File: config.mk
export PLATFORM = ihp-sg13g2
export DESIGN_NAME = start_guard_flat
export DESIGN_NICKNAME = d
export VERILOG_FILES = /design/src/rtl/start_guard_if.sv /design/src/rtl/start_guard.sv /design/src/flat_wrapper.sv
export SDC_FILE = /design/constraint.sdc
export NUM_CORES = 1
export LEC_CHECK = 0
export BUFFER_PORTS_ARGS = -buffer_cell sg13g2_buf_1
export CELL_PAD_IN_SITES_DETAIL_PLACEMENT = 1
export CELL_PAD_IN_SITES_GLOBAL_PLACEMENT = 1
export CORE_UTILIZATION = 30
export DETAILED_ROUTE_END_ITERATION = 8
export PLACE_DENSITY = 0.85
export SYNTH_ARGS = -nofsm -noshare
export SYNTH_HDL_FRONTEND = slang
export SYNTH_SLANG_ARGS = --single-unit
File: constraint.sdc
create_clock -name clk -period 2.1 [get_ports clk]
set_input_delay 0.42 -clock clk [delete_from_list [all_inputs] [get_ports clk]]
set_output_delay 0.42 -clock clk [all_outputs]
set_load 0.03 [all_outputs]
File: src/rtl/start_guard_if.sv
// Bus interface for the start_guard register: one strobe, zero-wait-state
// read/write access. Valid/ready: a transfer happens in every cycle where
// stb is high; ack mirrors stb combinationally, so the slave is always ready.
interface start_guard_if;
  logic        stb;
  logic        we;
  logic [31:0] data_in;
  logic [31:0] data_out;
  logic        ack;

  modport master (
    output stb,
    output we,
    output data_in,
    input  data_out,
    input  ack
  );

  modport slave (
    input  stb,
    input  we,
    input  data_in,
    output data_out,
    output ack
  );
endinterface

File: src/rtl/start_guard.sv
// start_guard: holds the selected start-table number and an armed flag across
// system restarts. Counts consecutive unconfirmed restarts and, after
// MAX_TRIES of them, forces FALLBACK_TABLE and disarms until software confirms.
// Reset does not clear the held state; it only triggers one update per
// assertion. Power-on values come from the declaration initialisers
// (configuration load), not from rst.
module start_guard #(
  parameter int                 TABLE_W        = 8,
  parameter int                 CNT_W          = 4,
  parameter int                 MAX_TRIES      = 3,
  parameter logic [TABLE_W-1:0] FALLBACK_TABLE = '0,
  parameter logic [TABLE_W-1:0] INIT_TABLE     = '0
) (
  input  logic               clk,
  input  logic               rst,
  start_guard_if.slave       bus,
  output logic [TABLE_W-1:0] table_out,
  output logic               armed_out,
  output logic               fallback_out
);

  localparam logic [CNT_W-1:0] MAX_CNT = CNT_W'(MAX_TRIES);
  localparam logic [CNT_W:0]   MAX_EXT = (CNT_W+1)'(MAX_TRIES);
  localparam logic [CNT_W:0]   ONE_EXT = (CNT_W+1)'(1);

  // Held state; initialisers give the configuration (power-on) values.
  logic [TABLE_W-1:0] table_q    = INIT_TABLE;
  logic               armed_q    = 1'b0;
  logic [CNT_W-1:0]   cnt_q      = '0;
  logic               fallback_q = 1'b0;
  logic               rst_q      = 1'b1;

  logic [7:0]         ctrl;
  logic [TABLE_W-1:0] wr_table;
  logic               reset_entry;
  logic               wr_en;
  logic [CNT_W:0]     cnt_inc;
  logic               unused_bits;

  assign ctrl        = bus.data_in[7:0];
  assign wr_table    = bus.data_in[TABLE_W+7:8];
  assign reset_entry = ~rst & rst_q;
  assign wr_en       = bus.stb & bus.we & rst;
  // One extra bit so cnt+1 cannot wrap before the compare.
  assign cnt_inc     = {1'b0, cnt_q} + ONE_EXT;
  assign unused_bits = ^{bus.data_in[31:TABLE_W+8], ctrl[7:4]};

  // Reset-entry update (once per rst falling edge) and bus register writes.
  always_ff @(posedge clk) begin
    rst_q <= rst;
    if (reset_entry) begin
      if (MAX_TRIES == 0) begin
        armed_q <= 1'b1;
      end else if (fallback_q) begin
        armed_q <= 1'b0;
      end else if (cnt_inc >= MAX_EXT) begin
        table_q    <= FALLBACK_TABLE;
        fallback_q <= 1'b1;
        armed_q    <= 1'b0;
        cnt_q      <= MAX_CNT;
      end else begin
        cnt_q   <= cnt_inc[CNT_W-1:0];
        armed_q <= 1'b1;
      end
    end else if (wr_en) begin
      if (ctrl[0]) begin
        table_q <= wr_table;
      end
      // Disarm takes priority over arm when both bits are set.
      if (ctrl[2]) begin
        armed_q <= 1'b0;
      end else if (ctrl[1]) begin
        armed_q <= 1'b1;
      end
      if (ctrl[3]) begin
        cnt_q      <= '0;
        fallback_q <= 1'b0;
      end
    end
  end

  // Combinational read mux and acknowledge; data_out is zero unless reading.
  always_comb begin
    bus.data_out = '0;
    bus.ack      = bus.stb;
    if (bus.stb && !bus.we) begin
      bus.data_out[TABLE_W-1:0] = table_q;
      bus.data_out[16]          = armed_q;
      bus.data_out[17]          = fallback_q;
      bus.data_out[24 +: CNT_W] = cnt_q;
    end
  end

  assign table_out    = table_q;
  assign armed_out    = armed_q;
  assign fallback_out = fallback_q;

endmodule

File: src/flat_wrapper.sv
// flat-port wrapper written by rule: the top's interface ports become plain ports
module start_guard_flat 
#(
  parameter int                 TABLE_W        = 8,
  parameter int                 CNT_W          = 4,
  parameter int                 MAX_TRIES      = 3,
  parameter logic [TABLE_W-1:0] FALLBACK_TABLE = '0,
  parameter logic [TABLE_W-1:0] INIT_TABLE     = '0
)
  (clk, rst, table_out, armed_out, fallback_out, bus_stb, bus_we, bus_data_in, bus_data_out, bus_ack);
  start_guard_if bus_i ();
  input  logic clk;
  input  logic rst;
  output logic [TABLE_W-1:0] table_out;
  output logic armed_out;
  output logic fallback_out;
  input wire logic [$bits(bus_i.stb)-1:0] bus_stb;
  input wire logic [$bits(bus_i.we)-1:0] bus_we;
  input wire logic [$bits(bus_i.data_in)-1:0] bus_data_in;
  output wire logic [$bits(bus_i.data_out)-1:0] bus_data_out;
  output wire logic [$bits(bus_i.ack)-1:0] bus_ack;
  assign bus_i.stb = bus_stb;
  assign bus_i.we = bus_we;
  assign bus_i.data_in = bus_data_in;
  assign bus_data_out = bus_i.data_out;
  assign bus_ack = bus_i.ack;
  start_guard #(.TABLE_W(TABLE_W), .CNT_W(CNT_W), .MAX_TRIES(MAX_TRIES), .FALLBACK_TABLE(FALLBACK_TABLE), .INIT_TABLE(INIT_TABLE)) u_core (.clk(clk), .rst(rst), .bus(bus_i), .table_out(table_out), .armed_out(armed_out), .fallback_out(fallback_out));
endmodule
==> results of run 1 <==
==> critical path, delay by kind of cell <==
family / cells / cell delay, ns
and+or+nand+nor: 2 / 0.40
buffers and inverters: 3 / 0.44
==> cell usage in the layout, fill, tap and decap left out, types with 2 or more instances in the layout <==
| cell | n |
|---|---|
| a21o_1 | 2 |
| a21oi_1 | 3 |
| and2_1 | 16 |
| buf_1 | 42 |
| buf_4 | 5 |
| dfrbpq_1 | 15 |
| inv_1 | 10 |
| nand2_1 | 10 |
| nand3_1 | 2 |
| nor2b_1 | 3 |
| o21ai_1 | 10 |
| tiehi | 15 |
| tielo | 18 |
==> final cells by class <==
class | instances | area, µm²
clock buffers | 5 | 72.6
clock inverters | 1 | 5.44
fillers | 376 | 2820
inverters | 9 | 49.0
multi-input cells | 54 | 508
flip-flops and latches | 15 | 735
tie cells | 33 | 240
repair buffers | 42 | 305
==> logic make-up (layout without fill, tap and decap cells) <==
kind of cell,Yosys count,in the layout,synth area share
and+or+nand+nor,37,37,0.229
buffers and inverters,31,57,0.153
AOI/OAI and AO/OA,17,17,0.114
DFF,15,15,0.495
other,2,33,0.00978
==> per-layer routing <==
layer / wire length, µm / vias to the layer above / global-route usage / share of wire
Metal2: 2220 / 326 / 0.149 / 0.59
Metal5: 0 / - / 0 / 0
Metal3: 1560 / 2 / 0.0678 / 0.41
Metal1: - / 399 / - / -
Metal4: 3 / 0 / 0 / 0.00079
==> state kept, by name, indices dropped and copies added (netlist names) <==
register,flops
u_core.armed_out,1
u_core.table_out,8
u_core.rst_q,1
u_core.cnt_q,4
u_core.fallback_out,1
==> worst min-delay path by stage <==
stage | start | end | slack, ns | depth (start not counted)
CTS | u_core.table_out[0]$_SDFFCE_PP0P_ | u_core.table_out[0]$_SDFFCE_PP0P_ | 0.31 | 2
finish | u_core.cnt_q[2]$_SDFFCE_PP0P_ | u_core.cnt_q[2]$_SDFFCE_PP0P_ | 0.31 | 1
global route | u_core.cnt_q[2]$_SDFFCE_PP0P_ | u_core.cnt_q[2]$_SDFFCE_PP0P_ | 0.33 | 1
detailed placement | u_core.table_out[0]$_SDFFCE_PP0P_ | u_core.table_out[0]$_SDFFCE_PP0P_ | 0.30 | 2
global placement | u_core.cnt_q[3]$_SDFFCE_PP0P_ | u_core.cnt_q[3]$_SDFFCE_PP0P_ | 0.29 | 1
floorplan | u_core.cnt_q[3]$_SDFFCE_PP0P_ | u_core.cnt_q[3]$_SDFFCE_PP0P_ | 0.27 | 1
==> power by group <==
| part | internal, mW | total, mW | switching [mW] |
|---|---|---|---|
| registers | 0.493 | 0.532 | 0.0383 |
| logic | 0.0759 | 0.257 | 0.181 |
| clock network | 0.0886 | 0.161 | 0.0720 |
==> impl_metrics.tcl, run 1 <==
set metrics [dict create \
    outcome "complete, no violations" \
    yosys.area.top_type "dfrbpq_1" \
    rsz0062_at_grt "false" \
    grt_first_pass_wirelength_um 5890 \
    clk_latency_ns 0.18 \
    max_freq_mhz 592 \
    cts.sinks 15 \
    power_density_nw_per_um2 496 \
    cap_violations 0 \
    cpPeakStageDelay_ns 0.28 \
    syn_area_per_cell_um2 14.6 \
    grt_max_degree 9 \
    die_area_um2 11100 \
    cp-endpoint "bus_data_out[4]" \
    first_global_vias 821 \
    port_buffers 40 \
    clock_skew_ns 0.00347 \
    power_leakage_nw 164 \
    setup_viol 0 \
    synth.top_cell.area_share 0.495 \
    final_util 0.404 \
    drc 0 \
    place_ws_ns 0.376 \
    drt_pre_antenna_iters 4 \
    maxSlewHeadroom 0.767 \
    setup_slack_ns 0.410 \
    worstMarginPinSlew_ns 0.583 \
    syn-cell-area_um2 1480 \
    place_congestion 0.491 \
    hold_viol 0 \
    criticalPathCategory "input pin to output pin" \
    cts.reportedPaths.clkPinSlew_ns 0.04 \
    r2r_start "u_core.rst_q$_DFF_P_" \
    ys_seq_area_frac 0.495 \
    io_pins 79 \
    whs_ns 0.306 \
    placed_area_um2 1840 \
    hp-class "register to register" \
    total_power_mw 0.949 \
    cp-start-kind "input pin" \
    start_util 0.313 \
    ff2ff_setup_slack_ns 1.03 \
    cp.arrival_ns 1.27 \
    num_vias 727 \
    dp_cells 153 \
    drtIter0Drc 34 \
    worstPathRequired_ns 1.68 \
    startpoint "bus_stb" \
    fin_cells 159 \
    taps 0 \
    cts_buffers 5 \
    cp_max_fo 8 \
    path_common_cell "buf_1" \
    ys_types 22 \
    postCtsSetupRepairBufs 0 \
    avgViaCountPerCell 4.57 \
    path_cells "buf_1, nor2b_1, buf_1, and2_1, buf_1" \
    ant_nets 0 \
    diodes 0 \
    core_um2 4740 \
    slowest_stage "nor2b_1" \
    r2r_cells 4 \
    cts.path.max_buffers 2 \
    drive_gt1_frac 0.0503 \
    synthCells 102 \
    synth_seq_cells 15 \
    ys_warn_count 1 \
    wl_um 3780 \
    cp-end-kind "output pin" \
    ys.flop_type "dfrbpq_1" \
    die_height_um 105 \
    htreeDepth 2 \
    cts_tree "built" \
    slew_viol_final 0 \
    cts_root_buf "buf_4" \
    fin_crit_ns 1.69 \
    num_rows 18 \
    drv_fanout 0 \
    finalInstanceArea_um2 1910 \
    grt_overflow 0 \
    yosysMostFrequentCell "buf_1" \
    final_nets 196 \
    area_growth_pct 29.0 \
    antenna_found_initial 0 \
    period_share 0.805 \
    groute.usage.overall 0.0515 \
    setup_tns_ns 0 \
    wl_per_cell_um 23.7 \
    hpwl_um 3270 \
    cts.hold.buffers_added 0 \
    synthTopCellsByArea "dfrbpq_1, and2_1, buf_1, o21ai_1, nand2_1" \
    cts.repair.resized 0 \
    die_w_um 105 \
    peakVddDrop_mv 3.22 \
    synthTopCellsByCount "buf_1, and2_1, dfrbpq_1" \
    r2r_end "u_core.table_out[3]$_SDFFCE_PP0P_" \
]
No activity file was read; power rests on OpenSTA's default activity.
==> inputs of run 2 (changes only) <==
Settings changed: CORE_UTILIZATION 30 to 25, PLACE_DENSITY 0.85 to 0.75.
Clock period 2.1 ns to 1.4 ns, I/O delays scaled along.
==> impl_metrics.tcl, run 2 (same netlist as run 1, synthesis figures left out) <==
set metrics [dict create \
    final_nets 198 \
    setup_viol 0 \
    wl_per_cell_um 23.3 \
    cts.sinks 15 \
    hpwl_um 3220 \
    hp-class "input pin to register" \
    period_share 0.870 \
    place_ws_ns 0.167 \
    dp_cells 155 \
    grt_max_degree 9 \
    cap_violations 0 \
    multiInputGateArea_um2 508 \
    groute.usage.overall 0.0430 \
    core_um2 5770 \
    clk_latency_ns 0.18 \
    final_util 0.334 \
    die_w_um 112 \
    die_height_um 112 \
    start_util 0.257 \
    cp-start-kind "input pin" \
    port_buffers 40 \
    max_freq_mhz 821 \
    postCtsSetupRepairBufs 0 \
    power_density_nw_per_um2 735 \
    grt_first_pass_wirelength_um 5750 \
    fillers 462 \
    cp-end-kind "output pin" \
    slowest_stage "buf_1" \
    cts.path.max_buffers 2 \
    num_vias 726 \
    cpPeakStageDelay_ns 0.17 \
    drtIter0Drc 25 \
    wl_metal4_um 10 \
    taps 0 \
    cts_buffers 5 \
    die_area_um2 12600 \
    antenna_found_initial 0 \
    ant_nets 0 \
    worstMarginPinSlew_ns 0.178 \
    criticalPathCategory "input pin to output pin" \
    wl_metal3_um 1820 \
    clock_skew_ns 0.00329 \
    maxSlewHeadroom 0.929 \
    final_cell_mix "buf_1, tielo, and2_1, dfrbpq_1, tiehi" \
    largest_reg_flops 8 \
    worstPathRequired_ns 1.12 \
    path_cells "buf_1, nor2b_1, buf_1, and2_1, buf_1" \
    place_congestion 0.558 \
    power_leakage_nw 225 \
    num_rows 20 \
    outcome "complete, no violations" \
    cts.reportedPaths.clkPinSlew_ns 0.04 \
    wl_metal2_um 1920 \
    total_power_mw 1.42 \
    cts.hold.buffers_added 0 \
    min_path_cells 1 \
    cp.arrival_ns 0.94 \
    htreeDepth 2 \
    grt_overflow 0 \
    setup_tns_ns 0 \
    diodes 0 \
    first_global_vias 844 \
    wl_um 3740 \
    r2r_cells 5 \
    peakVddDrop_mv 6.25 \
    cp_max_fo 8 \
    path_common_cell "buf_1" \
    drive_gt1_frac 0.0497 \
    cts_tree "built" \
    hold_viol 0 \
    slew_viol_final 0 \
    cts_root_buf "buf_4" \
    fin_crit_ns 1.22 \
    area_growth_pct 30.0 \
    setup_slack_ns 0.181 \
    seqCellArea_um2 735 \
    final_common_cell "buf_1" \
    avgViaCountPerCell 4.51 \
    io_pins 79 \
    rsz0062_at_grt "false" \
    drv_fanout 0 \
    drt_pre_antenna_iters 2 \
    cts.repair.resized 0 \
    fin_cells 161 \
    drc 0 \
]
## run 2: cell types whose count changed in the layout (fill, tap and decap cells not counted), sizes merged
cell	change
buf	+2
## run 2: report_power, final
group	switching, mW	internal (mW)
registers	0.0531	0.740
logic	0.270	0.116
clock network	0.106	0.133
## run 2: worst paths after layout
check	from	slack [ns]	end
worst max-delay path	bus_stb	0.18	bus_data_out[6]
worst min-delay path	rst	0.24	u_core.rst_q$_DFF_P_
worst max register to register	u_core.rst_q$_DFF_P_	0.47	u_core.table_out[1]$_SDFFCE_PP0P_
worst min register to register	u_core.cnt_q[2]$_SDFFCE_PP0P_	0.30	u_core.cnt_q[2]$_SDFFCE_PP0P_
## run 2: stage by stage
step / area [µm²] / hold WS [ns]
floorplan: 1710 / 0.273
global placement: 1850 / 0.287
detailed placement: 1850 / 0.294
CTS: 1930 / 0.240
global route: 1930 / 0.236
finish: 1930 / 0.238
## run 2: worst max-delay path: cells and delay by family
kind                   cells  cell delay [ns]
AND/OR/NAND/NOR            2             0.24
buffers and inverters      3             0.41
## run 2: final cells by class
cell class	count	share of cell area
sequential	15	0.381
multi-input combinational	54	0.263
timing repair buffer	44	0.166
tie	33	0.124
clock buffer	5	0.0376
inverter	9	0.0254
clock inverter	1	0.00282
## run 2: routing by layer
layer,GRT usage,vias up,share of wire
Metal1,-,402,-
Metal2,0.103,320,0.51
Metal3,0.0722,4,0.49
Metal4,0,0,0.0027
Metal5,0,-,0
==> inputs of run 3 (changes only) <==
Settings changed: MAX_ROUTING_LAYER set to Metal4.
==> impl_metrics.tcl, run 3 (same netlist as run 1, synthesis figures left out) <==
set metrics [dict create \
    die_area_um2 12600 \
    groute.usage.overall 0.0600 \
    path_cells "buf_1, nor2b_1, buf_1, and2_1, buf_1" \
    power_density_nw_per_um2 735 \
    drive_gt1_frac 0.0497 \
    drc 0 \
    outcome "complete, no violations" \
    place_ws_ns 0.167 \
    crit_family "buffers and inverters" \
    antenna_found_initial 0 \
    crit_buf_inv 3 \
    cp_max_fo 6 \
    setup_viol 0 \
    wl_um 3740 \
    cap_violations 0 \
    grt_max_degree 9 \
    cp-end-kind "output pin" \
    die_w_um 112 \
    port_buffers 40 \
    r2r_start "u_core.rst_q$_DFF_P_" \
    grt_overflow 0 \
    cts_buffers 5 \
    setup_slack_ns 0.187 \
    maxSlewHeadroom 0.930 \
    first_global_vias 852 \
    cp.arrival_ns 0.93 \
    wl_per_cell_um 23.2 \
    power_leakage_nw 225 \
    place_congestion 0.698 \
    diodes 0 \
    cp-start-kind "input pin" \
    area_growth_pct 30.0 \
    hold_viol 0 \
    clock_skew_ns 0.00312 \
    setup_tns_ns 0 \
    cts.reportedPaths.clkPinSlew_ns 0.04 \
    r2r_cells 5 \
    largest_reg_flops 8 \
    drt_pre_antenna_iters 3 \
    hpwl_um 3220 \
    taps 0 \
    worstMarginPinSlew_ns 0.176 \
    io_pins 79 \
    final_nets 198 \
    final_cell_mix "buf_1, tielo, and2_1, dfrbpq_1, tiehi" \
    cts.path.max_buffers 2 \
    total_power_mw 1.42 \
    ff2ff_setup_slack_ns 0.47 \
    avgViaCountPerCell 4.48 \
    max_freq_mhz 824 \
    die_height_um 112 \
    fin_crit_ns 1.21 \
    grt_first_pass_wirelength_um 5750 \
    cpPeakStageDelay_ns 0.16 \
    min_path_cells 1 \
    period_share 0.866 \
    num_vias 722 \
    finalInstanceArea_um2 1930 \
    cts_tree "built" \
    num_rows 20 \
    final_common_cell "buf_1" \
    slowest_stage "buf_1" \
    cts.sinks 15 \
    drv_fanout 0 \
    clk_latency_ns 0.18 \
    criticalPathCategory "input pin to output pin" \
    htreeDepth 2 \
    cts.hold.buffers_added 0 \
    hp-class "input pin to register" \
    peakVddDrop_mv 6.24 \
    postCtsSetupRepairBufs 0 \
    hold_end "u_core.rst_q$_DFF_P_" \
    core_um2 5770 \
    cts.repair.resized 0 \
    path_common_cell "buf_1" \
    rsz0062_at_grt "false" \
    start_util 0.257 \
    holdCritStartpoint "rst" \
    cp.depth 5 \
    worstPathRequired_ns 1.12 \
    placed_area_um2 1850 \
    slew_viol_final 0 \
    drtIter0Drc 36 \
    cts_root_buf "buf_4" \
    ant_nets 0 \
    r2r_end "u_core.table_out[7]$_SDFFCE_PP0P_" \
]
## run 3: cell counts in the layout (fill, tap and decap cells not counted)
Identical to the previous run, type by type.
## run 3: metrics by stage
stage	hold slack (ns)	util	cells
5_1_grt	0.236	0.334	161
3_3_place_gp	0.287	0.321	155
4_1_cts	0.240	0.334	161
2_1_floorplan	0.273	-	133
3_5_place_dp	0.294	0.321	155
6_report	0.239	0.334	161
## run 3: worst max-delay path by stage
stage	from	endpoint	slack, ns
3_5_place_dp	bus_stb	bus_data_out[3]	0.17
3_3_place_gp	bus_stb	bus_data_out[26]	0.17
4_1_cts	bus_stb	bus_data_out[3]	0.17
6_report	bus_stb	bus_data_out[16]	0.19
5_1_grt	bus_stb	bus_data_out[3]	0.09
2_1_floorplan	bus_stb	bus_data_out[0]	0.35
## run 3: cell type report
cell class                 count  area (µm²)
clock buffer                   5        72.6
clock inverter                 1        5.44
fill                         462        3840
inverter                       9        49.0
multi-input combinational     54         508
sequential                    15         735
tie                           33         240
timing repair buffer          44         319
## run 3: report_power, final
part	internal [mW]	switching [mW]
sequential	0.740	0.0537
clock	0.133	0.106
combinational	0.116	0.269
total	0.989	0.429
## run 3: metal layers
metal   vias up  part of all wire  wire length (µm)  GRT usage
Metal5        -                 0                 0          -
Metal1      402                 -                 -          -
Metal3        0              0.49              1820     0.0722
Metal2      320              0.51              1920      0.104
Metal4        0                 0                 0          0
